## config.mk

```make
export PLATFORM = ihp-sg13g2
export DESIGN_NAME = fetch_unit_flat
export DESIGN_NICKNAME = d
export VERILOG_FILES = /design/src/rtl/fetch_if.sv /design/src/rtl/fetch_unit.sv /design/src/flat_wrapper.sv
export SDC_FILE = /design/constraint.sdc
export NUM_CORES = 1
export LEC_CHECK = 0
export BUFFER_PORTS_ARGS = -buffer_cell sg13g2_buf_1
export CORE_MARGIN = 25
export CORE_UTILIZATION = 47
export DETAILED_ROUTE_END_ITERATION = 7
export HOLD_SLACK_MARGIN = 0.05
export MAX_ROUTING_LAYER = Metal4
export PLACE_DENSITY = 0.78
export SYNTH_ARGS = -nofsm -noshare
export SYNTH_HDL_FRONTEND = slang
export SYNTH_SLANG_ARGS = --single-unit
```

## constraint.sdc

```tcl
create_clock -name clk -period 2.74 [get_ports clk]
set_input_delay 0.274 -clock clk [delete_from_list [all_inputs] [get_ports clk]]
set_output_delay 0.274 -clock clk [all_outputs]
set_load 0.01 [all_outputs]
```

## src/rtl/fetch_if.sv

```systemverilog
// Fetch-stage bus bundle: instruction-memory request/response channel,
// branch redirect input and the decode-side instruction buffer handshake.
// master = fetch unit, slave = memory/decode/branch environment.
interface fetch_if #(
    parameter int XLEN  = 32,
    parameter int ILEN  = 32,
    parameter int OPLEN = 7
);
    logic             imem_req;
    logic [XLEN-1:0]  imem_addr;
    logic             imem_gnt;
    logic             imem_rvalid;
    logic [ILEN-1:0]  imem_rdata;
    logic             redirect;
    logic [XLEN-1:0]  redirect_pc;
    logic             if_valid;
    logic             if_ready;
    logic [ILEN-1:0]  if_instr;
    logic [XLEN-1:0]  if_pc;
    logic [OPLEN-1:0] if_op;

    modport master (
        output imem_req, imem_addr,
        input  imem_gnt, imem_rvalid, imem_rdata,
        input  redirect, redirect_pc,
        output if_valid, if_instr, if_pc, if_op,
        input  if_ready
    );

    modport slave (
        input  imem_req, imem_addr,
        output imem_gnt, imem_rvalid, imem_rdata,
        output redirect, redirect_pc,
        input  if_valid, if_instr, if_pc, if_op,
        output if_ready
    );
endinterface

```

## src/rtl/fetch_unit.sv

```systemverilog
// Instruction fetch stage: owns the PC, keeps at most one imem request in
// flight, buffers one returned instruction for decode and squashes the
// wrong path on a resolved taken branch.
// Optional feature macro: FETCH_PERF_CNT_EN adds perf_fetched/perf_flushed.
module fetch_unit #(
    parameter int              XLEN     = 32,
    parameter int              ILEN     = 32,
    parameter int              OPLEN    = 7,
    parameter logic [XLEN-1:0] RESET_PC = '0
) (
    input  logic        clk,
    input  logic        rst,
    fetch_if.master     bus
`ifdef FETCH_PERF_CNT_EN
    ,
    output logic [31:0] perf_fetched,
    output logic [31:0] perf_flushed
`endif
);

    // FETCH: may request; WAIT: response will be kept; DROP: response is stale
    typedef enum logic [1:0] {
        FETCH = 2'd0,
        WAIT  = 2'd1,
        DROP  = 2'd2
    } state_t;

    state_t          r_state, w_state_nxt;
    logic [XLEN-1:0] r_fetch_pc;
    logic [XLEN-1:0] r_req_pc;
    logic [XLEN-1:0] r_if_pc;
    logic [ILEN-1:0] r_if_instr;
    logic            r_if_valid;

    logic            w_req;
    logic            w_fire;
    logic            w_xfer;
    logic            w_load;
    logic            w_drop;
    logic [XLEN-1:0] w_redir_pc;

    // Request only with no outstanding fetch and a buffer slot that is
    // free or being drained this cycle, so a response always has room.
    assign w_req      = (r_state == FETCH) && !bus.redirect && (!r_if_valid || bus.if_ready);
    assign w_fire     = w_req && bus.imem_gnt;
    assign w_xfer     = r_if_valid && bus.if_ready;
    assign w_load     = (r_state == WAIT) && bus.imem_rvalid && !bus.redirect;
    assign w_drop     = bus.imem_rvalid && ((r_state == DROP) || ((r_state == WAIT) && bus.redirect));
    assign w_redir_pc = bus.redirect_pc & ~XLEN'(3);

    // Next-state logic; redirect turns a pending WAIT into DROP
    always_comb begin
        w_state_nxt = r_state;
        unique case (r_state)
            FETCH: if (w_fire) w_state_nxt = WAIT;
            WAIT: begin
                if (bus.imem_rvalid)  w_state_nxt = FETCH;
                else if (bus.redirect) w_state_nxt = DROP;
            end
            DROP:  if (bus.imem_rvalid) w_state_nxt = FETCH;
            default: w_state_nxt = FETCH;
        endcase
    end

    // State register
    always_ff @(posedge clk or posedge rst) begin
        if (rst) r_state <= FETCH;
        else     r_state <= w_state_nxt;
    end

    // Program counter: redirect wins over sequential advance
    always_ff @(posedge clk or posedge rst) begin
        if (rst)               r_fetch_pc <= RESET_PC;
        else if (bus.redirect) r_fetch_pc <= w_redir_pc;
        else if (w_fire)       r_fetch_pc <= r_fetch_pc + XLEN'(4);
    end

    // PC of the request in flight, paired with its response
    always_ff @(posedge clk or posedge rst) begin
        if (rst)         r_req_pc <= '0;
        else if (w_fire) r_req_pc <= r_fetch_pc;
    end

    // Instruction buffer valid: redirect clears, load sets, transfer clears
    always_ff @(posedge clk or posedge rst) begin
        if (rst)               r_if_valid <= 1'b0;
        else if (bus.redirect) r_if_valid <= 1'b0;
        else if (w_load)       r_if_valid <= 1'b1;
        else if (w_xfer)       r_if_valid <= 1'b0;
    end

    // Instruction buffer payload
    always_ff @(posedge clk or posedge rst) begin
        if (rst) begin
            r_if_instr <= '0;
            r_if_pc    <= '0;
        end else if (w_load) begin
            r_if_instr <= bus.imem_rdata;
            r_if_pc    <= r_req_pc;
        end
    end

    assign bus.imem_req  = w_req;
    assign bus.imem_addr = r_fetch_pc;
    assign bus.if_valid  = r_if_valid;
    assign bus.if_instr  = r_if_instr;
    assign bus.if_pc     = r_if_pc;
    assign bus.if_op     = r_if_instr[OPLEN-1:0];

    // A kept response must never land on an occupied buffer
    a_no_overwrite: assert property (@(posedge clk) disable iff (rst) w_load |-> !r_if_valid);

`ifdef FETCH_PERF_CNT_EN
    logic [31:0] r_perf_fetched;
    logic [31:0] r_perf_flushed;
    logic        w_flush_buf;

    // A buffered instruction handed to decode in the redirect cycle counts
    // as fetched, not flushed
    assign w_flush_buf = bus.redirect && r_if_valid && !bus.if_ready;

    // Free-running event counters, wrap at 2^32
    always_ff @(posedge clk or posedge rst) begin
        if (rst) begin
            r_perf_fetched <= '0;
            r_perf_flushed <= '0;
        end else begin
            r_perf_fetched <= r_perf_fetched + 32'(w_xfer);
            r_perf_flushed <= r_perf_flushed + 32'(w_drop) + 32'(w_flush_buf);
        end
    end

    assign perf_fetched = r_perf_fetched;
    assign perf_flushed = r_perf_flushed;
`endif

endmodule
```

## src/flat_wrapper.sv

```systemverilog
// flat-port wrapper written by rule: the top's interface ports become plain ports
module fetch_unit_flat 
#(
    parameter int              XLEN     = 32,
    parameter int              ILEN     = 32,
    parameter int              OPLEN    = 7,
    parameter logic [XLEN-1:0] RESET_PC = '0
)
  (clk, rst, bus_imem_req, bus_imem_addr, bus_imem_gnt, bus_imem_rvalid, bus_imem_rdata, bus_redirect, bus_redirect_pc, bus_if_valid, bus_if_instr, bus_if_pc, bus_if_op, bus_if_ready);
  fetch_if #(.XLEN(XLEN), .ILEN(ILEN), .OPLEN(OPLEN)) bus_i ();
  input  logic clk;
  input  logic rst;
  output wire logic [$bits(bus_i.imem_req)-1:0] bus_imem_req;
  output wire logic [$bits(bus_i.imem_addr)-1:0] bus_imem_addr;
  input wire logic [$bits(bus_i.imem_gnt)-1:0] bus_imem_gnt;
  input wire logic [$bits(bus_i.imem_rvalid)-1:0] bus_imem_rvalid;
  input wire logic [$bits(bus_i.imem_rdata)-1:0] bus_imem_rdata;
  input wire logic [$bits(bus_i.redirect)-1:0] bus_redirect;
  input wire logic [$bits(bus_i.redirect_pc)-1:0] bus_redirect_pc;
  output wire logic [$bits(bus_i.if_valid)-1:0] bus_if_valid;
  output wire logic [$bits(bus_i.if_instr)-1:0] bus_if_instr;
  output wire logic [$bits(bus_i.if_pc)-1:0] bus_if_pc;
  output wire logic [$bits(bus_i.if_op)-1:0] bus_if_op;
  input wire logic [$bits(bus_i.if_ready)-1:0] bus_if_ready;
  assign bus_imem_req = bus_i.imem_req;
  assign bus_imem_addr = bus_i.imem_addr;
  assign bus_i.imem_gnt = bus_imem_gnt;
  assign bus_i.imem_rvalid = bus_imem_rvalid;
  assign bus_i.imem_rdata = bus_imem_rdata;
  assign bus_i.redirect = bus_redirect;
  assign bus_i.redirect_pc = bus_redirect_pc;
  assign bus_if_valid = bus_i.if_valid;
  assign bus_if_instr = bus_i.if_instr;
  assign bus_if_pc = bus_i.if_pc;
  assign bus_if_op = bus_i.if_op;
  assign bus_i.if_ready = bus_if_ready;
  fetch_unit #(.XLEN(XLEN), .ILEN(ILEN), .OPLEN(OPLEN), .RESET_PC(RESET_PC)) u_core (.clk(clk), .rst(rst), .bus(bus_i));
endmodule
```

* Yosys cells after proc, flatten, opt, wreduce, memory -nomap -nowiden *
Cells that the tools add are included.

word-level totals
  latch bits = 0
  word-level logic and storage cells = 35
  register bits = 131
  ROM bits = 0
  input bits = 70
  memories kept = 0
  RAM bits = 0
  output and inout port bits = 105

operators by class
  add/subtract/negate cells = 1
  divide/modulo/power cells = 0
  eq/ne operators = 5
  bitwise gates (word level) = 0
  $mul = 0
  multiplexer cells = 10
  reduce and logical (&&, ||, !) cells = 13
  order comparisons = 0
  shifts and indexed selects = 0

operator list
  operator                                                         count
  32-bit two-way mux                                               2
  32-bit by 3-bit adder with 32-bit output, second input constant  1
  2-bit two-way mux                                                4
  1-bit logical AND                                                6
  2-bit one-hot mux with 3 select lines                            1
  1-bit two-way mux                                                3
  3-bit != test, second input constant                             1
  3-bit AND reduction                                              1
  3-bit nonzero test                                               1
  2-bit by 1-bit == test with 1-bit output, second input constant  1
  2-bit == test, second input constant                             1
  1-bit zero test                                                  2
  2-bit zero test                                                  1
  2-bit by 1-bit != test with 1-bit output, second input constant  1
  2-bit != test, second input constant                             1
  2-bit nonzero test                                               1
  1-bit logical OR                                                 1

* Longest topological paths before layout *
Gate-level depths: netlist of run 1.

  depth after elaboration = 6
  depth in mapped cells = 8
  gate-level depth less buffers = 5

* Worst setup path before layout of run 1 *
Ideal clock, no wire load.

  kind = input port to flip-flop
  start = in bus_redirect
  end = reg u_core.r_req_pc[19]
  stages on the path = 7
  data arrival time = 1,159 ps
  path buffers = 4
  required time = 2,618 ps
  library setup time = 122 ps
  slack = 1,459 ps
  cell sequence = buf_4 > nor2_2 > and4_1 > buf_2 > buf_2 > buf_2 > mux2_1

on the way
  word-level cells in the longest chain between the ends = 4

RTL lines
  element                         line                text
  start: declaration              flat_wrapper.sv:18  input wire logic [$bits(bus_i.redirect)-1:0] bus_redirect;
  1-bit zero test                 fetch_unit.sv:44    assign w_req = (r_state == FETCH) && !bus.redirect && (!r_if_valid || bus.if_ready);
  1-bit logical AND (2 in a row)  fetch_unit.sv:44
  1-bit logical AND               fetch_unit.sv:45    assign w_fire = w_req && bus.imem_gnt;
  end signal: assignment          fetch_unit.sv:81    else if (w_fire) r_req_pc <= r_fetch_pc;
  end: declaration                fetch_unit.sv:30    logic [XLEN-1:0] r_req_pc;

No other way between the ends.
A chain may end at the register's enable or synchronous reset.

* Worst setup path in the final report of run 1 *
  start = reg u_core.r_fetch_pc[9] (netlist: u_core.bus.imem_addr[9])
  end = reg u_core.r_fetch_pc[25] (netlist: u_core.bus.imem_addr[25])

on the way
  word-level cells in the longest chain between the ends = 3

RTL lines
  element                                   line              text
  start: declaration                        fetch_unit.sv:29  logic [XLEN-1:0] r_fetch_pc;
  start signal: assignment                  fetch_unit.sv:74  else if (bus.redirect) r_fetch_pc <= w_redir_pc;
  start signal: assignment                  fetch_unit.sv:75  else if (w_fire) r_fetch_pc <= r_fetch_pc + XLEN'(4);
  32-bit by 3-bit adder with 32-bit output  fetch_unit.sv:75
  32-bit two-way mux                        fetch_unit.sv:75
  32-bit two-way mux                        fetch_unit.sv:74

No other way between the ends. The select of a mux whose other input is x is not followed.

==> results.txt, run 1 <==
Worst Hold Launch: bus_redirect_pc[14]
Endpoints failing setup: 0
Lkg Pwr: 597.6 nW
Worst-Margin Slew: 0.5351 ns
H-tree depth: 5
Pwr/cell area: 511.3 nW/µm²
First-pass GRT wire length: 34640 µm
Vias in the first global route: 4604
WP data required: 2.97 ns
Number of register bits inferred by synthesis: 125
Max Root-Sink Buffers: 3
Total core area: 20820 µm²
Commonest non-fill, non-tap cell in the layout: buf_1
RSZ-0062 raised after global routing: false
Tapcell Cnt: 0
Clock latency on the worst-skew pair: 0.36 ns
Clock-pin slew of the registers on the worst-case setup and hold paths: 0.02 ns
Post-route antenna net violation count: 0
Fin crit share: 0.6326
Most frequent cells in the layout: buf_1 (226), dfrbpq_1 (125), mux2_1 (82)
Total grt overflow: 0
Critical Path Sink Type: flip-flop
Crit Reg-Reg Startpoint: u_core.bus.imem_addr[9]
Final Util: 0.6183
Netlist Area Pre-Place: 10000 µm²
Distinct cells, synth: 29
Syn. warnings: 1
Min Tclk post-route: 1.733 ns
Main synth FF type: dfrbpq_1
TritonCTS clock tree: done
Syn Inst Count: 477
Syn_area_per_cell: 20.97 µm²
Non-Filler Instances: 720
Initial antenna violation count: 0
Remaining DRCs: 0
Number of max-fanout violations in the final report: 1
Worst EP arrival: 1.97 ns
P&R area growth vs syn: 28.74%
Status: finished with violations
Post-CTS setup buffer count: 0
Setup Skew: 0.01216 ns
CP Class: flip-flop to flip-flop
CP Capture Point: u_core.bus.imem_addr[25]
Row count: 38
Die X: 195.9 µm
Failing checks: fanout limit
Drt total wl: 22850 µm
Overall global routing resource usage: 0.1100
Vias per std cell: 5.911
Die area: 38370 µm²
Slew Viols, Final: 0
Worst hold path class: input pin to flip-flop
R2r setup slk: 1.01 ns
RePlAce Congestion: 0.7259
Nets: 789
CP Launch Type: flip-flop
Fmax: 576.9 MHz
R2R cell count: 7
Wirelength per Cell: 31.73 µm
Die height: 195.9 µm
Placed cell count: 667
I/O Pins: 175
Seq/Total Area, Yosys: 0.6123
TNS Setup: 0 ns
Largest net degree at the start of global routing: 17
Max-Cap Viols: 0
Layout cell share with drive strength beyond 1: 0.07222
Port Buf Inserts: 168
Max VDD drop: 3719 µV
Slew HR: 0.7866
Critical path origin: u_core.bus.imem_addr[9]
CP Max Fanout: 7
Number of clock sinks: 125
Final hold vios: 0
RR Endpoint: u_core.bus.imem_addr[25]
Initial core utilization: 0.4803
DRT Pass-1 Iters: 5
Hold slack final: 0.07964 ns
CTS root buf: buf_8
Vias: 4256
Ant. Diodes: 0
Dpl hpwl: 18030 µm
Starting DRT DRC Count: 169
CTS Buf Count: 49
[logic make-up after synthesis]
kind of cell | share of synthesized area
AND/OR/NAND/NOR | 0.1406
flip-flops | 0.6123
multiplexers | 0.1488
AO/OA/AOI/OAI | 0.05313
buffers and inverters | 0.04010
XOR/XNOR | 0.004354
other | 0.0007257
[layer usage]
| layer | track usage | routed length [µm] |
|---|---|---|
| Metal2 | 0.1907 | 11670 |
| Metal3 | 0.1330 | 10770 |
| Metal4 | 0 | 408 |
| Metal5 | - | 0 |
[worst min-delay path by stage]
stage                                          end  slack [ns]  depth (start not counted)
after detailed placement       u_core.bus.if_pc[2]        0.28                          2
after global routing       u_core.bus.if_instr[14]        0.06                          2
after global placement         u_core.r_req_pc[18]        0.27                          2
after floorplan                u_core.r_req_pc[13]        0.26                          2
final                     u_core.bus.imem_addr[14]        0.08                          3
after CTS                        u_core.r_state[1]        0.06                          2
[cell usage after synthesis, types with 3 or more instances]
cell type	n	area, µm²
a21o_1	3	38.10
dfrbpq_1	125	6124
nor2b_1	12	108.9
nand4_1	14	152.4
or3_1	11	139.7
o21ai_1	41	372.0
a21oi_1	5	45.36
nand3b_1	4	50.80
nand3_1	29	263.1
buf_1	30	217.7
inv_1	14	76.20
nand2b_1	9	81.65
mux2_1	82	1488
nor2_1	12	87.09
buf_2	6	54.43
nand2_1	56	406.4
a22oi_1	7	75.94
[registers in the layout, indices dropped and copies added (netlist names)]
| register | cells |
|---|---|
| u_core.r_state | 2 |
| u_core.r_req_pc | 30 |
| u_core.bus.if_pc | 30 |
| u_core.bus.if_instr | 32 |
| u_core.bus.imem_addr | 30 |
| u_core.bus.if_valid | 1 |
[metrics by stage]
step / cell area (µm²) / power (mW) / setup slack (ns)
after global routing: 12880 / 6.838 / 0.8584
after detailed placement: 11340 / 4.231 / 0.9211
after floorplan: 10020 / 3.814 / 0.1192
after CTS: 12860 / 6.645 / 1.042
after global placement: 11340 / 4.184 / 0.9891
final: 12880 / 6.583 / 1.007
[final cells by class]
type / count / area, µm²
clock inverter: 3 / 16.33
sequential: 125 / 6124
multi-input combinational: 298 / 3469
fill: 1012 / 7947
inverter: 14 / 76.20
timing repair buffer: 227 / 1657
clock buffer: 49 / 1504
tie: 4 / 29.03
[worst max-delay path, cell delays in order, from the launching register on]
cell	delay [ns]
dfrbpq_1	0.26
nand4_1	0.31
nor3_2	0.23
buf_1	0.18
nand3_1	0.21
buf_1	0.19
o21ai_1	0.14
nand3_1	0.09
[power breakdown]
group	total (mW)	switching [mW]	internal (mW)
Combinational	0.823	0.417	0.406
Clock	2.40	0.667	1.73
Sequential	3.36	0.198	3.17
[what timing repair did]
action                                 CTS  global route
hold buffers                             0             1
gates resized for setup                  0             0
setup endpoints to repair                0             0
endpoints found under the hold margin    0             1
(Power assumes the default switching activity.)
==> run 2: changes to the inputs <==
CORE_UTILIZATION = 50   (was 47)
PLACE_DENSITY = 0.79   (was 0.78)
clock period = 1.7 ns   (was 2.74 ns; I/O delays follow)
==> results.txt, run 2 (synthesis results as in run 1) <==
Final hold vios: 0
Port Buf Inserts: 168
Lkg Pwr: 488.1 nW
Crit-path leading delay family: simple AND/OR/NAND/NOR gates
Hold slack final: 0.06718 ns
Number of gates resized after CTS: 0
Crit-path slowest cell: dfrbpq_1
R2r setup slk: 0.23 ns
Setup Skew: 0.005696 ns
Worst Hold Launch: bus_redirect_pc[24]
Die X: 191.4 µm
H-tree depth: 5
Nets: 859
Initial core utilization: 0.5084
P&R area growth vs syn: 39.21%
Die height: 191.4 µm
Fmax: 682.4 MHz
DRT Pass-1 Iters: 4
Layout fillers: 828
Overall global routing resource usage: 0.1287
CP Class: flip-flop to flip-flop
Finished Cell Area: 13920 µm²
Dpl hpwl: 17970 µm
Largest net degree at the start of global routing: 17
Vias in the first global route: 5102
Total grt overflow: 0
Max Root-Sink Buffers: 3
Critical path origin: u_core.bus.imem_addr[2]
Worst-Margin Slew: 0.4237 ns
Worst EP arrival: 1.71 ns
Most frequent cells in the layout: buf_1 (235), dfrbpq_1 (125), mux2_1 (82)
Status: finished with violations
Clock latency on the worst-skew pair: 0.36 ns
I/O Pins: 175
Slew HR: 0.8310
Most frequent CP cell: nand3_1
CP Max Fanout: 8
Metal4 WL: 725 µm
Layout cell share with drive strength beyond 1: 0.07089
Starting DRT DRC Count: 215
WP data required: 1.94 ns
Vias per std cell: 5.934
Number of clock sinks: 125
Critical Path Sink Type: flip-flop
Buf/Inv on CP: 2
Max-Cap Viols: 0
Final Util: 0.7078
Remaining DRCs: 0
Max VDD drop: 12610 µV
Wirelength per Cell: 31.73 µm
Crit-path max cell delay: 0.25 ns
First-pass GRT wire length: 38530 µm
Drt total wl: 25070 µm
RSZ-0062 raised after global routing: false
Crit-path cells: nand3_1, nor2_2, buf_1, nand3_1, buf_1, or3_1, nand3_1
TNS Setup: 0 ns
Crit Reg-Reg Startpoint: u_core.bus.imem_addr[2]
Clock-pin slew of the registers on the worst-case setup and hold paths: 0.02 ns
CTS Buf Count: 49
Tapcell Cnt: 0
Metal2 Wirelength: 13140 µm
RePlAce Congestion: 0.7565
Failing checks: fanout limit
Worst hold path class: input pin to flip-flop
TritonCTS clock tree: done
Row count: 37
Place WS: 0.1506 ns
Vias: 4688
Max reg flops: 32
Min Tclk post-route: 1.465 ns
Die area: 36650 µm²
Fin crit share: 0.8620
Metal3 wire length: 11200 µm
PnR worst setup slack: 0.2346 ns
Commonest non-fill, non-tap cell in the layout: buf_1
Post-route antenna net violation count: 0
Initial antenna violation count: 0
CTS root buf: buf_8
Slew Viols, Final: 0
Pwr/cell area: 774.3 nW/µm²
CP Launch Type: flip-flop
Number of max-fanout violations in the final report: 1
Dpl cell area: 11440 µm²
Ant. Diodes: 0
Post-CTS setup buffer count: 0
Endpoints failing setup: 0
Total core area: 19670 µm²
run 2: path summary, 6_finish.rpt:
| kind | end | depth (start not counted) |
|---|---|---|
| setup / recovery | u_core.bus.imem_addr[26] | 7 |
| hold / removal | u_core.bus.imem_addr[24] | 4 |
| setup reg to reg | u_core.bus.imem_addr[26] | 7 |
| hold reg to reg | u_core.bus.if_pc[23] | 2 |
| max in group asynchronous | u_core.bus.imem_addr[2] | 4 |
| min in group asynchronous | u_core.bus.if_pc[16] | 3 |
run 2: area by class of cell:
class	instances	area, µm²	share of cell area
timing repair buffer	297	2702	0.1941
sequential	125	6124	0.4399
clock buffer	49	1504	0.1080
multi-input combinational	298	3469	0.2492
tie	4	29.03	0.002085
inverter	14	78.02	0.005604
clock inverter	3	16.33	0.001173
run 2: worst register-to-register path, stage delays in order, from the launching register on:
cell	delay (ns)
dfrbpq_1	0.25
nand3_1	0.21
nor2_2	0.22
buf_1	0.17
nand3_1	0.12
buf_1	0.16
or3_1	0.17
nand3_1	0.04
run 2: repair_timing:
action | in CTS | in global routing
hold buffers | 59 | 0
endpoints found under the setup margin | 0 | 0
endpoints found under the hold margin | 60 | 0
run 2: stage by stage:
step                      instances  total power [mW]
after global routing            790             11.19
after global placement          679             6.751
after detailed placement        679             6.817
final                           790             10.78
after CTS                       790             10.81
after floorplan                 480             6.128
run 2: report_power, final:
| group | switching [mW] | internal, mW | total (mW) |
|---|---|---|---|
| registers | 0.336 | 5.10 | 5.44 |
| logic | 0.715 | 0.730 | 1.44 |
| clock network | 1.11 | 2.79 | 3.90 |
| total | 2.16 | 8.62 | 10.8 |
run 2: metal layers:
layer | GRT usage | vias up | part of all wire
Metal5 | - | - | 0
Metal4 | 0.001346 | 0 | 0.029
Metal3 | 0.1417 | 83 | 0.45
Metal2 | 0.2392 | 2226 | 0.52
Metal1 | - | 2379 | -
==> run 3: changes to the inputs <==
CORE_ASPECT_RATIO = 2   (was default)
REMOVE_ABC_BUFFERS = 1   (was default)
SKIP_CTS_REPAIR_TIMING = 1   (was default)
==> results.txt, run 3 (synthesis results as in run 1) <==
Finished Cell Area: 13870 µm²
Area of the multi-input gates: 3469 µm²
Worst hold path class: input pin to flip-flop
Tapcell Cnt: 0
CP Max Fanout: 8
Die X: 150.0 µm
Endpoints failing setup: 0
Commonest non-fill, non-tap cell in the layout: buf_1
Clock latency on the worst-skew pair: 0.36 ns
Lkg Pwr: 487.3 nW
Max VDD drop: 8625 µV
Nets: 851
Initial core utilization: 0.5121
Status: finished with violations
Layout fillers: 785
TritonCTS clock tree: done
Largest net degree at the start of global routing: 17
First-pass GRT wire length: 34070 µm
Wirelength per Cell: 32.20 µm
CP Class: flip-flop to flip-flop
Most frequent cells in the layout: buf_1 (220), dfrbpq_1 (125), mux2_1 (82)
Setup Skew: 0.007185 ns
CP Launch Type: flip-flop
Vias per std cell: 6.118
Worst EP arrival: 1.74 ns
Slew HR: 0.8651
Pwr/cell area: 778.9 nW/µm²
Die height: 250.0 µm
Max reg flops: 32
Vias: 4784
Drt total wl: 25180 µm
Fin crit share: 0.8931
Final hold vios: 0
Critical Path Sink Type: flip-flop
I/O Pins: 175
DRT Pass-1 Iters: 4
Dpl cell area: 11420 µm²
Starting DRT DRC Count: 265
Number of max-fanout violations in the final report: 1
Vias in the first global route: 4637
Metal4 WL: 566 µm
Dpl hpwl: 17400 µm
Port Buf Inserts: 168
CTS Buf Count: 49
P&R area growth vs syn: 38.70%
Number of clock sinks: 125
Remaining DRCs: 0
Final Power: 10.80 mW
Failing checks: fanout limit
Worst-Margin Slew: 0.3383 ns
Layout cell share with drive strength beyond 1: 0.08184
Post-route antenna net violation count: 0
RePlAce Congestion: 0.7279
Clock-pin slew of the registers on the worst-case setup and hold paths: 0.02 ns
Placed cell count: 673
Slew Viols, Final: 0
Overall global routing resource usage: 0.1146
RSZ-0062 raised after global routing: false
TNS Setup: 0 ns
Non-Filler Instances: 782
Fmax: 658.6 MHz
WP data required: 1.93 ns
FF/Latch Area: 6124 µm²
Metal3 wire length: 10970 µm
Ant. Diodes: 0
Metal2 Wirelength: 13650 µm
CTS root buf: buf_8
Min Tclk post-route: 1.518 ns
H-tree depth: 5
Max-Cap Viols: 0
Row count: 52
Total core area: 19530 µm²
Initial antenna violation count: 0
Max Root-Sink Buffers: 3
Hold slack final: 0.04596 ns
Die area: 37500 µm²
Total grt overflow: 0
## run 3: worst paths after layout
path                                         start                       end  slack (ns)  cells past startpoint
setup / recovery           u_core.bus.imem_addr[3]  u_core.bus.imem_addr[11]        0.18                      7
min in group asynchronous                      rst   u_core.bus.imem_addr[5]        0.12                      2
hold reg to reg                u_core.r_req_pc[17]       u_core.r_req_pc[17]        0.28                      2
setup reg to reg           u_core.bus.imem_addr[3]  u_core.bus.imem_addr[11]        0.18                      7
hold / removal                 bus_redirect_pc[21]  u_core.bus.imem_addr[21]        0.05                      3
max in group asynchronous                      rst  u_core.bus.imem_addr[25]        1.00                      4
## run 3: cell type report
cell class                 count  share of cell area
sequential                   125              0.4415
inverter                      14            0.005494
timing repair buffer         289              0.1912
tie                            4            0.002093
clock buffer                  49              0.1084
multi-input combinational    298              0.2501
clock inverter                 3            0.001177
## run 3: per-layer routing
| layer | part of all wire | GRT usage | vias to the layer above |
|---|---|---|---|
| Metal1 | - | - | 2358 |
| Metal2 | 0.54 | 0.2140 | 2309 |
| Metal3 | 0.44 | 0.1248 | 117 |
| Metal4 | 0.022 | 0.002081 | 0 |
| Metal5 | 0 | - | - |
## run 3: worst max-delay path: stages (launching register included)
cell and delay [ns]:
dfrbpq_1 0.23, nand3_1 0.21, nor2_2 0.25, buf_2 0.17, nand3_1 0.13, buf_1 0.16, o21ai_1 0.12, nand3_1 0.11
## run 3: per-stage QoR
stage	setup slack [ns]	util
2_1_floorplan	-1.071	-
3_3_place_gp	0.2545	0.5847
3_5_place_dp	0.1976	0.5847
4_1_cts	0.1882	0.6626
5_1_grt	0.04440	0.7102
6_report	0.1817	0.7102
## run 3: report_power, final
part / total [mW] / switching [mW] / internal, mW
Sequential: 5.44 / 0.335 / 5.10
Clock: 3.91 / 1.13 / 2.79
Combinational: 1.45 / 0.724 / 0.728
Total: 10.8 / 2.19 / 8.62
